<file path="src/rtl/pulse_gen_pkg.sv">
// Shared state type, default phase lengths and timer sizing for pulse_train_gen.
package pulse_gen_pkg;

  typedef enum logic [1:0] {IDLE, HIGH, LOW, FIN} pg_state_t;

  localparam int unsigned PG_HIGH_CYC = 4;
  localparam int unsigned PG_LOW_CYC  = 4;

  // Width that can hold the larger phase length minus one.
  function automatic int unsigned pg_timer_width(int unsigned high_cyc, int unsigned low_cyc);
    int unsigned m;
    m = (high_cyc > low_cyc) ? high_cyc : low_cyc;
    return (m > 1) ? $clog2(m) : 1;
  endfunction

endpackage

</file>
<file path="src/rtl/pulse_train_gen_if.sv">
// Request/status bundle for pulse_train_gen; abort exists only with PULSE_TRAIN_GEN_ABORT_EN.
interface pulse_train_gen_if #(
  parameter int unsigned N = 8
);
  logic         start;
  logic [N-1:0] count;
`ifdef PULSE_TRAIN_GEN_ABORT_EN
  logic         abort;
`endif
  logic         pulse_out;
  logic         busy;
  logic         done;
  logic [N-1:0] pulses_sent;

`ifdef PULSE_TRAIN_GEN_ABORT_EN
  modport master (
    output start, count, abort,
    input  pulse_out, busy, done, pulses_sent
  );
  modport slave (
    input  start, count, abort,
    output pulse_out, busy, done, pulses_sent
  );
`else
  modport master (
    output start, count,
    input  pulse_out, busy, done, pulses_sent
  );
  modport slave (
    input  start, count,
    output pulse_out, busy, done, pulses_sent
  );
`endif

endinterface

</file>
<file path="src/rtl/phase_timer.sv">
// Loadable down-counter; expired_o is high while the count sits at zero.
module phase_timer #(
  parameter int unsigned Width = 2
) (
  input  logic             clk_i,
  input  logic             rst_ni,
  input  logic             load_i,
  input  logic [Width-1:0] load_val_i,
  output logic             expired_o
);

  logic [Width-1:0] cnt_q, cnt_d;

  always_comb begin
    cnt_d = cnt_q;
    if (load_i) begin
      cnt_d = load_val_i;
    end else if (cnt_q != '0) begin
      cnt_d = cnt_q - Width'(1);
    end
  end

  always_ff @(posedge clk_i or negedge rst_ni) begin
    if (!rst_ni) begin
      cnt_q <= '0;
    end else begin
      cnt_q <= cnt_d;
    end
  end

  assign expired_o = (cnt_q == '0);

endmodule

</file>
<file path="src/rtl/pulse_train_gen.sv">
// Emits a burst of fixed-width pulses on request; optional early abort via
// PULSE_TRAIN_GEN_ABORT_EN.
module pulse_train_gen
  import pulse_gen_pkg::*;
#(
  parameter int unsigned N        = 8,
  parameter int unsigned HIGH_CYC = PG_HIGH_CYC,
  parameter int unsigned LOW_CYC  = PG_LOW_CYC
) (
  input logic               clk,
  input logic               rst,
  pulse_train_gen_if.slave  bus
);

  localparam int unsigned TW = pg_timer_width(HIGH_CYC, LOW_CYC);
  localparam logic [TW-1:0] HighLoad = TW'(HIGH_CYC - 1);
  localparam logic [TW-1:0] LowLoad  = TW'(LOW_CYC - 1);

  pg_state_t    state_q;
  logic         pulse_q, busy_q, done_q;
  logic [N-1:0] sent_q, cnt_q;
  logic         timer_load, timer_exp, end_burst;
  logic [TW-1:0] timer_val;
`ifdef PULSE_TRAIN_GEN_ABORT_EN
  logic         abort_q;
`endif

  // A high phase is the last one when the requested count is reached or an abort is pending.
  always_comb begin
    end_burst = (sent_q == cnt_q);
`ifdef PULSE_TRAIN_GEN_ABORT_EN
    end_burst = end_burst || abort_q || bus.abort;
`endif
  end

  always_comb begin
    timer_load = 1'b0;
    timer_val  = '0;
    case (state_q)
      IDLE: begin
        if (bus.start && (bus.count != '0)) begin
          timer_load = 1'b1;
          timer_val  = HighLoad;
        end
      end
      HIGH: begin
        if (timer_exp && !end_burst) begin
          timer_load = 1'b1;
          timer_val  = LowLoad;
        end
      end
      LOW: begin
        if (timer_exp) begin
          timer_load = 1'b1;
          timer_val  = HighLoad;
        end
      end
      default: ;
    endcase
  end

  phase_timer #(
    .Width (TW)
  ) u_phase_timer (
    .clk_i      (clk),
    .rst_ni     (rst),
    .load_i     (timer_load),
    .load_val_i (timer_val),
    .expired_o  (timer_exp)
  );

  always_ff @(posedge clk or negedge rst) begin
    if (!rst) begin
      state_q <= IDLE;
      pulse_q <= 1'b0;
      busy_q  <= 1'b0;
      done_q  <= 1'b0;
      sent_q  <= '0;
      cnt_q   <= '0;
`ifdef PULSE_TRAIN_GEN_ABORT_EN
      abort_q <= 1'b0;
`endif
    end else begin
      done_q <= 1'b0;
      case (state_q)
        IDLE: begin
          if (bus.start) begin
`ifdef PULSE_TRAIN_GEN_ABORT_EN
            abort_q <= 1'b0;
`endif
            if (bus.count != '0) begin
              // First rising edge goes out on this same clock edge.
              state_q <= HIGH;
              cnt_q   <= bus.count;
              sent_q  <= N'(1);
              pulse_q <= 1'b1;
              busy_q  <= 1'b1;
            end else begin
              state_q <= FIN;
              cnt_q   <= '0;
              sent_q  <= '0;
              done_q  <= 1'b1;
            end
          end
        end
        HIGH: begin
`ifdef PULSE_TRAIN_GEN_ABORT_EN
          if (bus.abort) abort_q <= 1'b1;
`endif
          if (timer_exp) begin
            pulse_q <= 1'b0;
            if (end_burst) begin
              state_q <= FIN;
              busy_q  <= 1'b0;
              done_q  <= 1'b1;
            end else begin
              state_q <= LOW;
            end
          end
        end
        LOW: begin
`ifdef PULSE_TRAIN_GEN_ABORT_EN
          if (bus.abort) begin
            state_q <= FIN;
            busy_q  <= 1'b0;
            done_q  <= 1'b1;
          end else
`endif
          if (timer_exp) begin
            state_q <= HIGH;
            pulse_q <= 1'b1;
            sent_q  <= sent_q + N'(1);
          end
        end
        FIN: begin
          state_q <= IDLE;
        end
        default: begin
          state_q <= IDLE;
        end
      endcase
    end
  end

  assign bus.pulse_out   = pulse_q;
  assign bus.busy        = busy_q;
  assign bus.done        = done_q;
  assign bus.pulses_sent = sent_q;

endmodule

</file>
<file path="src/flat_wrapper.sv">
// flat-port wrapper written by rule: the top's interface ports become plain ports
module pulse_train_gen_flat import pulse_gen_pkg::*;
#(
  parameter int unsigned N        = 8,
  parameter int unsigned HIGH_CYC = PG_HIGH_CYC,
  parameter int unsigned LOW_CYC  = PG_LOW_CYC
)
  (clk, rst, bus_start, bus_count, bus_pulse_out, bus_busy, bus_done, bus_pulses_sent);
  pulse_train_gen_if #(.N(N)) bus_i ();
  input logic clk;
  input logic rst;
  input wire logic [$bits(bus_i.start)-1:0] bus_start;
  input wire logic [$bits(bus_i.count)-1:0] bus_count;
  output wire logic [$bits(bus_i.pulse_out)-1:0] bus_pulse_out;
  output wire logic [$bits(bus_i.busy)-1:0] bus_busy;
  output wire logic [$bits(bus_i.done)-1:0] bus_done;
  output wire logic [$bits(bus_i.pulses_sent)-1:0] bus_pulses_sent;
  assign bus_i.start = bus_start;
  assign bus_i.count = bus_count;
  assign bus_pulse_out = bus_i.pulse_out;
  assign bus_busy = bus_i.busy;
  assign bus_done = bus_i.done;
  assign bus_pulses_sent = bus_i.pulses_sent;
  pulse_train_gen #(.N(N), .HIGH_CYC(HIGH_CYC), .LOW_CYC(LOW_CYC)) u_core (.clk(clk), .rst(rst), .bus(bus_i));
endmodule
</file>
<file path="config.mk">
export PLATFORM = asap7
export DESIGN_NAME = pulse_train_gen_flat
export DESIGN_NICKNAME = d
export VERILOG_FILES = /design/src/rtl/pulse_gen_pkg.sv /design/src/rtl/pulse_train_gen_if.sv /design/src/rtl/phase_timer.sv /design/src/rtl/pulse_train_gen.sv /design/src/flat_wrapper.sv
export SDC_FILE = /design/constraint.sdc
export NUM_CORES = 1
export LEC_CHECK = 0
export BUFFER_PORTS_ARGS = -buffer_cell BUFx4_ASAP7_75t_R
export CORE_MARGIN = 1
export CORE_UTILIZATION = 41
export CORNER = TC
export CTS_BUF_LIST = BUFx8_ASAP7_75t_R BUFx16f_ASAP7_75t_R
export CTS_CLUSTER_DIAMETER = 20
export DETAILED_ROUTE_END_ITERATION = 10
export SYNTH_ARGS = -nofsm -noshare
export SYNTH_HDL_FRONTEND = slang
export SYNTH_SLANG_ARGS = --single-unit
</file>
<file path="constraint.sdc">
# times in ps, capacitances in fF
create_clock -name clk -period 675 [get_ports clk]
set_input_delay 101.25 -clock clk [delete_from_list [all_inputs] [get_ports clk]]
set_output_delay 101.25 -clock clk [all_outputs]
set_load 3 [all_outputs]
</file>
# Word-level counts from Yosys, hierarchy flattened
# Cells that the tools add are included.
# Widths: inputs -> output; s select.
# totals
inputBits,11
out_inout_bits,11
memories,0
romBits,0
ff_bits,23
ramBits,0
latch_bits,0
# classes
multipliers,0
shifts,0
n_lt_le_gt_ge,0
n_div,0
add_sub_neg,2
reduce_logical,16
mux,34
n_eq_ne,9
bitwise_logic,0
# op_table
op,count
$mux 8,3
$mux 2,9
$pmux 8 s2,1
$mux 1,15
$reduce_and 5->1,2
$add 8x1->8 const B,1
$eq 8x8->1,1
$ne 2x1->1 const B,4
$pmux 2 s4,1
$reduce_bool 2->1,4
$reduce_bool 8->1,1
$pmux 1 s3,2
$pmux 2 s3,1
$reduce_and 3->1,2
$eq 2x2->1 const B,2
$logic_not 2->1,2
$pmux 1 s2,2
$reduce_bool 3->1,1
$eq 2x1->1 const B,1
$logic_and 1x1->1,2
$ne 2x2->1 const B,1
$reduce_and 2->1,1
$sub 2x1->2 const B,1
$logic_not 1->1,1

# Depth between registers and ports, before layout
# Gate-level depths: netlist of run 1.
# depth
depth_word,6
depth_mapped,7
ltp_nobuf,5

# Modules after synthesis
# Synthesis of run 1 repeated with hierarchy kept, for this count alone.
# unflattened
hier_cells,130
area_unflattened_um2,19.056
# by_module_without_submodules
module,seq_area_each_um2,n_inst,cells_per_inst,area_per_inst_um2
pulse_train_gen,7.961,1,120,17.438
phase_timer,0.758,1,10,1.618

# Worst setup path after synthesis of run 1
# OpenSTA, ideal clock, no wires.
# synth_timing
path_kind,input to register
from,input bus_count[7]
to,register u_core.u_phase_timer.cnt_q[0]
cell_stages,5
setup_slack_ps,389.2
required_ps,666.4
arrival_ps,277.2
n_path_buf,0
path_cell_list,OR4x1 -> OR5x1 -> AND2x4 -> OR3x1 -> OA22x2
# synth_between
elab_chain_cells,5
word_cells_on_any_way,8
classes_between,mux (5); reduce/logical (3)
# synth_lines
item,line_no,source
start: declaration,flat_wrapper.sv:13,input wire logic [$bits(bus_i.count)-1:0] bus_count;
$reduce_bool 8->1 *,pulse_train_gen.sv:41,if (bus.start && (bus.count != '0)) begin
$logic_and 1x1->1 *,pulse_train_gen.sv:41,
$mux 2 or $mux 1 (tied branches),pulse_train_gen.sv:41,
$pmux 2 s3 or $pmux 1 s3 (tied branches),pulse_train_gen.sv:39,case (state_q)
$mux 2 or $reduce_bool 2->1 (tied branches),n/a,
end signal: assignment,phase_timer.sv:27,cnt_q <= cnt_d;
end: declaration,phase_timer.sv:12,"logic [Width-1:0] cnt_q, cnt_d;"
# Mark *: on every way between the ends. The rest lies on a longest branch, timed or not.
# A chain may end at the register's enable or synchronous reset.

# Worst setup path in the final report of run 1
# layout_timing
from,"register u_core.sent_q[0], in the netlist u_core.bus.pulses_sent[0]"
to,output bus_pulses_sent[0]
# layout_rtl
item,line_no,source
start: declaration,pulse_train_gen.sv:21,"logic [N-1:0] sent_q, cnt_q;"
start signal: assignment,pulse_train_gen.sv:132,sent_q <= sent_q + N'(1);
end: declaration,flat_wrapper.sv:17,output wire logic [$bits(bus_i.pulses_sent)-1:0] bus_pulses_sent;
# No word-level cell between the ends.

==> out/summary.txt, run 1 <==
Outcome -> finished clean
Top post-synthesis cells by count -> DFFASRHQNx1, INVx1, NOR2x1, AO21x1, XNOR2x2
CTS Buffer Depth -> 2
Area occupied by multi-input gates -> 8.35 µm²
Hold-fix buffers at CTS -> 0
Fin cells -> 216
Clk Tree Root Cell -> BUFx8
Syn_area_per_cell -> 0.144 µm²
Top cell type's share of synthesized area -> 0.480
DRT Wirelength -> 306 µm
CTS tree -> done
Count leader, synth -> DFFASRHQNx1
Clock skew -> 2.45 ps
Aggregate global routing overflow -> 0
Initial Util -> 0.426
Final setup vio count -> 0
Syn Inst Count -> 126
Crit path max fanout -> 4
Worst-path clk slew -> 17 ps
I/O pins -> 22
Placed cells -> 212
Post-DP HPWL -> 243 µm
CP max stage delay -> 75 ps
GPL Wtd Cong -> 0.479
Setup TNS -> 0 ps
Post-cts sizing count -> 0
Core Box Area -> 42.7 µm²
Largest net degree at the start of global routing -> 24
IO buf count -> 21
First-pass GRT wire length -> 535 µm
Fin crit share -> 0.421
Total number of vias -> 1181
Type of destination of the critical path -> output port
Nets -> 180
#FFs+latches synth -> 23
Antenna-violating nets left -> 0
Worst EP arrival -> 183 ps
Minimum clock period -> 284 ps
Reg-to-reg slack, setup -> 398 ps
Highest clock rate -> 3520 MHz
Worst slew pin tran -> 141 ps
Die area -> 75.0 µm²
Reg area -> 8.72 µm²
N_diodes -> 0
Vias in the first global route -> 1186
Leak -> 16.0 nW
Total of max-cap violations -> 0
Mapped Area -> 18.2 µm²
Critical Path Source Type -> flop
Vias per std cell -> 5.47
Most common flop cell mapped by yosys -> DFFASRHQNx1
Yosys warns -> 1
Die X-Extent -> 8.66 µm
Initial drt markers -> 18
Synth area leaders -> DFFASRHQNx1, XNOR2x2, NOR2x1
Fillers -> 252
Wl on M2 -> 133 µm
Maximum resistive drop on vdd -> 1.53 mV
Worst skew pair latency -> 46 ps
Slew Viols, Final -> 0
Distinct cells, synth -> 24
CP Buf/Inv Count -> 2
Clock sinks -> 23
Hold Path Class -> flop to flop
Syn-to-layout area delta -> 25.9%
Final Hold Viols -> 0
H-Tree Depth -> 1
M4 Routed Length -> 22 µm
DR top layer -> M5
Layout cell share with drive strength beyond 1 -> 0.280
DR pass1 iterations -> 3
Synth area leader -> DFFASRHQNx1
Highest-delay cell along the critical path -> DFFASRHQNx1
Power Density -> 7990 mW/mm²
Worst path top cell family by delay -> flip-flops
TritonCTS buffer count -> 3
M3 wire len -> 140 µm
CP Cell Sequence -> INVx1 > BUFx4
Die Height -> 8.66 µm
Tot GR Track Use -> 0.0555
DRC -> 0
Avg WL per Cell -> 1.42 µm
Req. time, crit path -> 574 ps
Sequential share of the synthesized area -> 0.480
FFs w/ async S/R, synth -> 1.00
CP Class -> flop to output port
Row cnt -> 24
RSZ-0062 raised after global routing -> no
Slew margin rel. -> 0.561
Post-CTS Setup Inserts -> 0
==> flip-flops by register name, summed over array words and instances (netlist names) <==
register,count
u_core.state_q,2
u_core.bus.done,1
u_core.bus.busy,1
u_core.bus.pulses_sent,8
u_core.u_phase_timer.cnt_q,2
u_core.bus.pulse_out,1
u_core.cnt_q,8
==> power by group <==
| group | internal, W | leakage [nW] | total, W | switching [W] |
|---|---|---|---|---|
| sequential | 0.0000557 | 3.82 | 0.0000736 | 0.0000179 |
| combinational | 0.0000464 | 11.4 | 0.0000815 | 0.0000351 |
| clock | 0.0000155 | 0.742 | 0.0000277 | 0.0000123 |
| total | 0.000118 | 16.0 | 0.000183 | 0.0000653 |
==> layout by cell type, fill, tap and decap left out, drive strengths merged <==
cell type	netlist	layout
OAI21	3	3
OR4	4	4
AOI22	1	1
NAND2	6	6
OA22	1	1
XNOR2	10	10
OR2	4	4
AND3	7	7
NOR2	13	13
INV	16	17
AND5	1	1
AND2	3	3
OR3	8	8
AOI21	1	1
BUF	5	24
TIEHI	1	23
OR5	1	1
OA21	5	5
AO21	11	11
DFFASRHQN	23	23
AND4	2	2
==> final cells by class <==
cell class                      instances  area share
Sequential cell                        23       0.381
Multi-Input combinational cell         81       0.365
Timing Repair Buffer                   21      0.0936
Tap cell                               48      0.0611
Tie cell                               23      0.0439
Inverter                               16      0.0306
Clock buffer                            3      0.0229
Clock inverter                          1     0.00191
==> per-layer routing <==
metal / up-vias / track usage
M3: 48 / 0.101
M5: 0 / 0.0200
M6: 0 / 0
M2: 648 / 0.131
M1: 471 / -
M7: - / 0
M4: 14 / 0.0201
==> worst paths after layout <==
path / from / to / cells after the start
min in group asynchronous: rst / u_core.bus.busy / 1
setup / recovery: u_core.bus.pulses_sent[0] / bus_pulses_sent[0] / 2
hold reg to reg: u_core.bus.busy / u_core.bus.busy / 1
setup reg to reg: u_core.state_q[1] / u_core.bus.pulses_sent[0] / 4
hold / removal: u_core.bus.busy / u_core.bus.busy / 1
max in group asynchronous: rst / u_core.bus.pulses_sent[6] / 1
==> logic make-up after synthesis <==
| family | share of synthesized area |
|---|---|
| AND/OR/NAND/NOR | 0.248 |
| flip-flops | 0.480 |
| AO/OA/AOI/OAI | 0.123 |
| buffers and inverters | 0.0585 |
| XOR/XNOR | 0.0890 |
| other | 0.00241 |
==> metrics by stage <==
| stage | setup slack, ps | hold WS (ps) | area [µm²] | util | power [W] |
|---|---|---|---|---|---|
| 6_report | 391 | 56.7 | 22.9 | 0.536 | 0.000183 |
| 5_1_grt | 387 | 59.1 | 22.9 | 0.536 | 0.000190 |
| 4_1_cts | 391 | 56.7 | 22.9 | 0.536 | 0.000184 |
| 3_5_place_dp | 356 | 57.1 | 22.3 | 0.523 | 0.000156 |
| 3_3_place_gp | 359 | 56.2 | 22.3 | 0.523 | 0.000155 |
| 2_1_floorplan | 389 | 54.7 | 19.1 | - | 0.000143 |
Power figures use the tool's default switching activity.
==> inputs of run 2 (changes only) <==
Settings changed: ABC_AREA set to 1.
Clock period 675 ps to 290 ps, I/O delays scaled along.
==> run 2 against run 1 <==
Power grew to 2.6 times the previous value; worst setup slack worse by 350 ps; flip-flop and latch count stayed put; sequential share of layout area is 4.0 points lower; non-clock buffer count is 2 higher; register-to-register slack worse by 360 ps; sequential power is 130% higher; first-iteration DRC count is 61% lower; synthesized cell count is 16% higher; worst hold slack worse by 54 ps; final area is 12% higher.
==> out/summary.txt, run 2 <==
CP Class -> flop to flop (was flop to output port)
Post-cts sizing count -> 0 (unchanged)
Die X-Extent -> 9.07 µm (was 8.66 µm)
Vias per std cell -> 5.41 (was 5.47)
Row cnt -> 25 (was 24)
DRT Wirelength -> 342 µm (was 306 µm)
H-Tree Depth -> 1 (unchanged)
CTS Buffer Depth -> 2 (unchanged)
Sequential share of the synthesized area -> 0.426 (was 0.480)
Worst EP arrival -> 277 ps (was 183 ps)
Pint -> 0.000279 W (was 0.000118 W)
Clock skew -> 2.42 ps (was 2.45 ps)
Maximum resistive drop on vdd -> 3.35 mV (was 1.53 mV)
Clock sinks -> 23 (unchanged)
DR pass1 iterations -> 2 (was 3)
Hold Path Class -> primary input to async pin (was flop to flop)
Die Height -> 9.07 µm (was 8.66 µm)
Layout cell share with drive strength beyond 1 -> 0.280 (about the same)
Minimum clock period -> 248 ps
Die area -> 82.2 µm² (was 75.0 µm²)
Worst skew pair latency -> 46 ps (about the same)
IO buf count -> 21 (unchanged)
Syn Inst Count -> 146 (was 126)
Avg WL per Cell -> 1.41 µm (was 1.42 µm)
Finished Core Util -> 0.540 (was 0.536)
Req. time, crit path -> 319 ps (was 574 ps)
Total number of vias -> 1314 (was 1181)
DRC -> 0 (unchanged)
Setup slack after layout -> 42.0 ps (was 391 ps)
Most common flop cell mapped by yosys -> DFFASRHQNx1 (unchanged)
DP Area -> 25.0 µm² (was 22.3 µm²)
Leak -> 17.7 nW (was 16.0 nW)
Outcome -> finished clean (unchanged)
Slew Viols, Final -> 0 (unchanged)
Worst slew pin tran -> 77.5 ps (was 141 ps)
Total of max-cap violations -> 0 (unchanged)
Distinct cells, synth -> 21 (was 24)
Critical Path Source Type -> flop (unchanged)
Nets -> 205 (was 180)
Fin cells -> 243 (was 216)
Aggregate global routing overflow -> 0 (unchanged)
Antenna-violating nets left -> 0 (unchanged)
N_diodes -> 0 (unchanged)
GPL Wtd Cong -> 0.515 (was 0.479)
Dpl ws -> 40.2 ps (was 356 ps)
Core Box Area -> 47.4 µm² (was 42.7 µm²)
#FFs+latches synth -> 23 (unchanged)
Top post-synthesis cells by count -> NOR2x1, DFFASRHQNx1, NAND2x1, INVx1, AO21x1 (was DFFASRHQNx1, INVx1, NOR2x1, AO21x1, XNOR2x2)
Most frequent cells in the layout -> NOR2x1, DFFASRHQNx1, TIEHIx1 (was DFFASRHQNx1, TIEHIx1, BUFx4)
Syn-to-layout area delta -> 24.9% (was 25.9%)
Combinational power share -> 0.508 (was 0.446)
Vias in the first global route -> 1265 (was 1186)
Mapped Area -> 20.5 µm² (was 18.2 µm²)
Tot GR Track Use -> 0.0549 (was 0.0555)
Largest net degree at the start of global routing -> 24 (unchanged)
Type of destination of the critical path -> flop (was output port)
Worst-path clk slew -> 17 ps (about the same)
Top cell type's share of synthesized area -> 0.426 (was 0.480)
TritonCTS buffer count -> 3 (unchanged)
CTS tree -> done (unchanged)
Final Hold Viols -> 0 (unchanged)
Yosys warns -> 1 (unchanged)
Syn_area_per_cell -> 0.140 µm² (was 0.144 µm²)
Post-DP HPWL -> 274 µm (was 243 µm)
I/O pins -> 22 (unchanged)
Switching portion of total power -> 0.419 (was 0.357)
Setup TNS -> 0 ps (unchanged)
Initial Util -> 0.432 (was 0.426)
Clock share of power -> 0.140 (was 0.152)
Placed cells -> 239 (was 212)
Hold-fix buffers at CTS -> 0 (unchanged)
Fin crit share -> 0.855
FFs w/ async S/R, synth -> 1.00 (unchanged)
Finished layout cell area -> 25.6 µm² (was 22.9 µm²)
Crit path max fanout -> 5 (was 4)
First-pass GRT wire length -> 558 µm (was 535 µm)
Post-CTS Setup Inserts -> 0 (unchanged)
NetSw -> 0.000201 W (was 0.0000653 W)
Commonest non-fill, non-tap cell in the layout -> NOR2x1
Highest clock rate -> 4030 MHz
Synth area leader -> DFFASRHQNx1 (unchanged)
Clk Tree Root Cell -> BUFx8 (unchanged)
RSZ-0062 raised after global routing -> no (unchanged)
Reg power frac -> 0.352 (was 0.403)
Synth area leaders -> DFFASRHQNx1, NOR2x1, NAND2x1 (was DFFASRHQNx1, XNOR2x2, NOR2x1)
Slew margin rel. -> 0.758 (was 0.561)
Count leader, synth -> NOR2x1 (was DFFASRHQNx1)
Final setup vio count -> 0 (unchanged)
Initial drt markers -> 7 (was 18)
Power Density -> 18800 mW/mm² (was 7990 mW/mm²)
[run 2: changes by cell type after synthesis, sizes merged, moves of 4 or more]
cell | previous run | this run
AOI21 | 1 | 5
OR3 | 8 | 0
OR2 | 4 | 0
AND2 | 3 | 9
NAND2 | 6 | 22
OR4 | 4 | 0
OA21 | 5 | 0
OAI21 | 3 | 10
NOR2 | 13 | 25
[run 2: power groups by stage]
stage / clock network, W / logic (W) / registers [W]
2_1_floorplan: 0 / 0.000208 / 0.000167
3_3_place_gp: 0 / 0.000243 / 0.000171
3_5_place_dp: 0 / 0.000244 / 0.000172
4_1_cts: 0.0000680 / 0.000245 / 0.000169
5_1_grt: 0.0000706 / 0.000256 / 0.000172
6_report: 0.0000673 / 0.000245 / 0.000169
[run 2: layer usage]
layer / vias to the layer above / wire length, µm / global-route usage
M2: 727 / 148 / 0.128
M1: 527 / - / -
M5: 0 / 11 / 0.0173
M4: 13 / 25 / 0.0186
M7: - / 0 / 0
M3: 47 / 157 / 0.104
M6: 0 / 0 / 0
[run 2: final timing paths]
kind / start / cells after the start / to / slack, ps
max: u_core.state_q[1] / 7 / u_core.bus.pulses_sent[7] / 42
min: rst / 1 / u_core.cnt_q[0] / 2
max reg2reg: u_core.state_q[1] / 7 / u_core.bus.pulses_sent[7] / 42
min reg2reg: u_core.u_phase_timer.cnt_q[1] / 1 / u_core.u_phase_timer.cnt_q[1] / 63
max in group asynchronous: rst / 1 / u_core.state_q[1] / 267
min in group clk: bus_count[4] / 2 / u_core.cnt_q[4] / 26
[run 2: cell type report]
cell class	count	area (µm²)
Tap cell	50	1.46
Clock inverter	1	0.0583
Sequential cell	23	8.72
Fill cell	256	21.8
Inverter	19	0.889
Timing Repair Buffer	23	2.32
Tie cell	23	1.01
Clock buffer	3	0.525
Multi-Input combinational cell	101	10.6
[run 2: kinds of logic after synthesis]
| logic type | synth area share |
|---|---|
| xor gates and xnor gates | 0.0627 |
| DFF | 0.426 |
| buffers and inverters | 0.0541 |
| AOI/OAI and AO/OA | 0.168 |
| and+or+nand+nor | 0.287 |
| other | 0.00214 |
[run 2: through the flow]
stage	power (W)	hold WS, ps
global placement	0.000414	55.7
detailed placement	0.000416	55.8
CTS	0.000483	4.27
finish	0.000481	2.25
floorplan	0.000375	22.3
global route	0.000498	3.08
[run 2: critical path, cell delays in order, from the launching register on]
cell	delay [ps]
DFFASRHQNx1	84
INVx3	21
NAND2x2	21
NOR2x1	16
OAI21x1	23
NOR3x1	26
AND2x2	30
NOR2x2	10
==> inputs of run 3 (changes only) <==
Settings changed: CORE_UTILIZATION 41 to 55, PLACE_DENSITY set to 0.78, REMOVE_ABC_BUFFERS set to 1.
==> run 3 against run 2 <==
Final cell count decreased by 2.5%; count of clock-buffer cells in the layout unchanged; utilization increased by 17 points; global-route usage increased by 1.3 points; critical endpoint is now u_core.bus.busy; largest cell class unchanged.
==> out/summary.txt, run 3 (synthesis gave the netlist of run 2 again) <==
Fin crit share -> 0.864 (was 0.855)
GPL Wtd Cong -> 0.508 (was 0.515)
Highest-delay cell along the critical path -> DFFASRHQNx1 (unchanged)
Reg power frac -> 0.343 (was 0.352)
Hold Path Class -> primary input to async pin (unchanged)
CP Class -> flop to flop (unchanged)
Post-CTS Setup Inserts -> 0 (unchanged)
Setup slack after layout -> 39.5 ps (was 42.0 ps)
Antenna-violating nets left -> 0 (unchanged)
Worst-path clk slew -> 16 ps (was 17 ps)
Combinational power share -> 0.523 (was 0.508)
Dpl ws -> 37.9 ps (was 40.2 ps)
Vias in the first global route -> 1314 (was 1265)
Slew margin rel. -> 0.782 (was 0.758)
CTS tree -> done (unchanged)
Initial Util -> 0.570 (was 0.432)
Most frequent cells in the layout -> NOR2x1, DFFASRHQNx1, TIEHIx1 (unchanged)
Die area -> 65.6 µm² (was 82.2 µm²)
Clk Tree Root Cell -> BUFx8 (unchanged)
CTS Buffer Depth -> 2 (unchanged)
Row cnt -> 22 (was 25)
Hold-fix buffers at CTS -> 0 (unchanged)
Die X-Extent -> 8.10 µm (was 9.07 µm)
Minimum clock period -> 250 ps (was 248 ps)
Slew Viols, Final -> 0 (unchanged)
Pint -> 0.000282 W (was 0.000279 W)
Clock sinks -> 23 (unchanged)
RSZ-0062 raised after global routing -> no (unchanged)
DRC -> 0 (unchanged)
Clock share of power -> 0.134 (was 0.140)
Largest net degree at the start of global routing -> 24 (unchanged)
Syn-to-layout area delta -> 24.3% (was 24.9%)
Worst slew pin tran -> 69.8 ps (was 77.5 ps)
Total number of vias -> 1321 (was 1314)
H-Tree Depth -> 1 (unchanged)
Highest clock rate -> 3990 MHz (was 4030 MHz)
WHS -> 4.41 ps (was 2.25 ps)
CP Cell Sequence -> AND3x1 > BUFx6f > AO21x1 > OAI21x1 > OAI21x1 > NAND2x1 (was INVx3 > NAND2x2 > NOR2x1 > OAI21x1 > NOR3x1 > AND2x2 > NOR2x2)
Vias per std cell -> 5.57 (was 5.41)
CP dominant cell by count -> OAI21x1
Aggregate global routing overflow -> 0 (unchanged)
Reg-to-reg slack, setup -> 40 ps (was 42 ps)
NetSw -> 0.000200 W (was 0.000201 W)
CP max stage delay -> 83 ps (was 84 ps)
Outcome -> finished clean (unchanged)
Final setup vio count -> 0 (unchanged)
I/O pins -> 22 (unchanged)
CP Buf/Inv Count -> 1 (unchanged)
Type of destination of the critical path -> flop (unchanged)
Critical Path Source Type -> flop (unchanged)
Die Height -> 8.10 µm (was 9.07 µm)
IO buf count -> 21 (unchanged)
First-pass GRT wire length -> 576 µm (was 558 µm)
Maximum resistive drop on vdd -> 5.63 mV (was 3.35 mV)
Core Box Area -> 35.9 µm² (was 47.4 µm²)
DR pass1 iterations -> 2 (unchanged)
Total of max-cap violations -> 0 (unchanged)
Clock skew -> 2.22 ps (was 2.42 ps)
Req. time, crit path -> 331 ps (was 319 ps)
Crit path max fanout -> 17 (was 5)
Layout cell share with drive strength beyond 1 -> 0.275 (was 0.280)
Worst skew pair latency -> 45 ps (was 46 ps)
Leak -> 17.8 nW (was 17.7 nW)
Nets -> 205 (unchanged)
N_diodes -> 0 (unchanged)
Power Density -> 18900 mW/mm² (was 18800 mW/mm²)
Post-DP HPWL -> 268 µm (was 274 µm)
Avg WL per Cell -> 1.39 µm (was 1.41 µm)
Tot GR Track Use -> 0.0683 (was 0.0549)
DRT Wirelength -> 330 µm (was 342 µm)
Final Hold Viols -> 0 (unchanged)
Worst path top cell family by delay -> flip-flops (was simple AND/OR/NAND/NOR gates)
Switching portion of total power -> 0.415 (was 0.419)
Commonest non-fill, non-tap cell in the layout -> NOR2x1 (unchanged)
TritonCTS buffer count -> 3 (unchanged)
Worst EP arrival -> 292 ps (was 277 ps)
Initial drt markers -> 20 (was 7)
Post-cts sizing count -> 0 (unchanged)
[run 3: through the flow]
stage	area [µm²]	cells	power (W)	setup TNS, ps	utilization
global placement	24.9	233	0.000416	0	0.692
finish	25.4	237	0.000481	0	0.708
global route	25.4	237	0.000500	0	0.708
CTS	25.4	237	0.000484	0	0.708
floorplan	21.2	166	0.000371	-13.0	-
detailed placement	24.9	233	0.000419	0	0.692
[run 3: worst paths after layout]
check                                              start                       endpoint  cells past startpoint
hold / removal                                       rst      u_core.bus.pulses_sent[1]                      1
hold reg to reg            u_core.u_phase_timer.cnt_q[1]  u_core.u_phase_timer.cnt_q[1]                      1
setup / recovery                       u_core.state_q[1]                u_core.bus.busy                      6
setup reg to reg                       u_core.state_q[1]                u_core.bus.busy                      6
min in group clk                            bus_count[7]                u_core.cnt_q[7]                      2
max in group asynchronous                            rst                u_core.bus.done                      1
[run 3: metal layers]
metal  GRT usage  wire, µm  vias to the layer above
M7             0         0                        -
M6             0         0                        0
M3         0.143       169                       60
M1             -         -                      527
M4        0.0231        26                       16
M2         0.144       122                      718
M5        0.0236        12                        0
[run 3: area by class of cell]
cell class                 count  area, µm²
clock inverter                 1     0.0437
timing repair buffer          23       2.38
sequential                    23       8.72
tap                           44       1.28
tie                           23       1.01
clock buffer                   3      0.525
fill                         177       10.5
inverter                      19      0.889
multi-input combinational    101       10.6
[run 3: power groups by stage]
stage / clock [W] / sequential, W / combinational (W)
floorplan: 0 / 0.000167 / 0.000204
global placement: 0 / 0.000166 / 0.000250
detailed placement: 0 / 0.000167 / 0.000252
CTS: 0.0000659 / 0.000165 / 0.000253
global route: 0.0000681 / 0.000168 / 0.000264
finish: 0.0000646 / 0.000165 / 0.000252
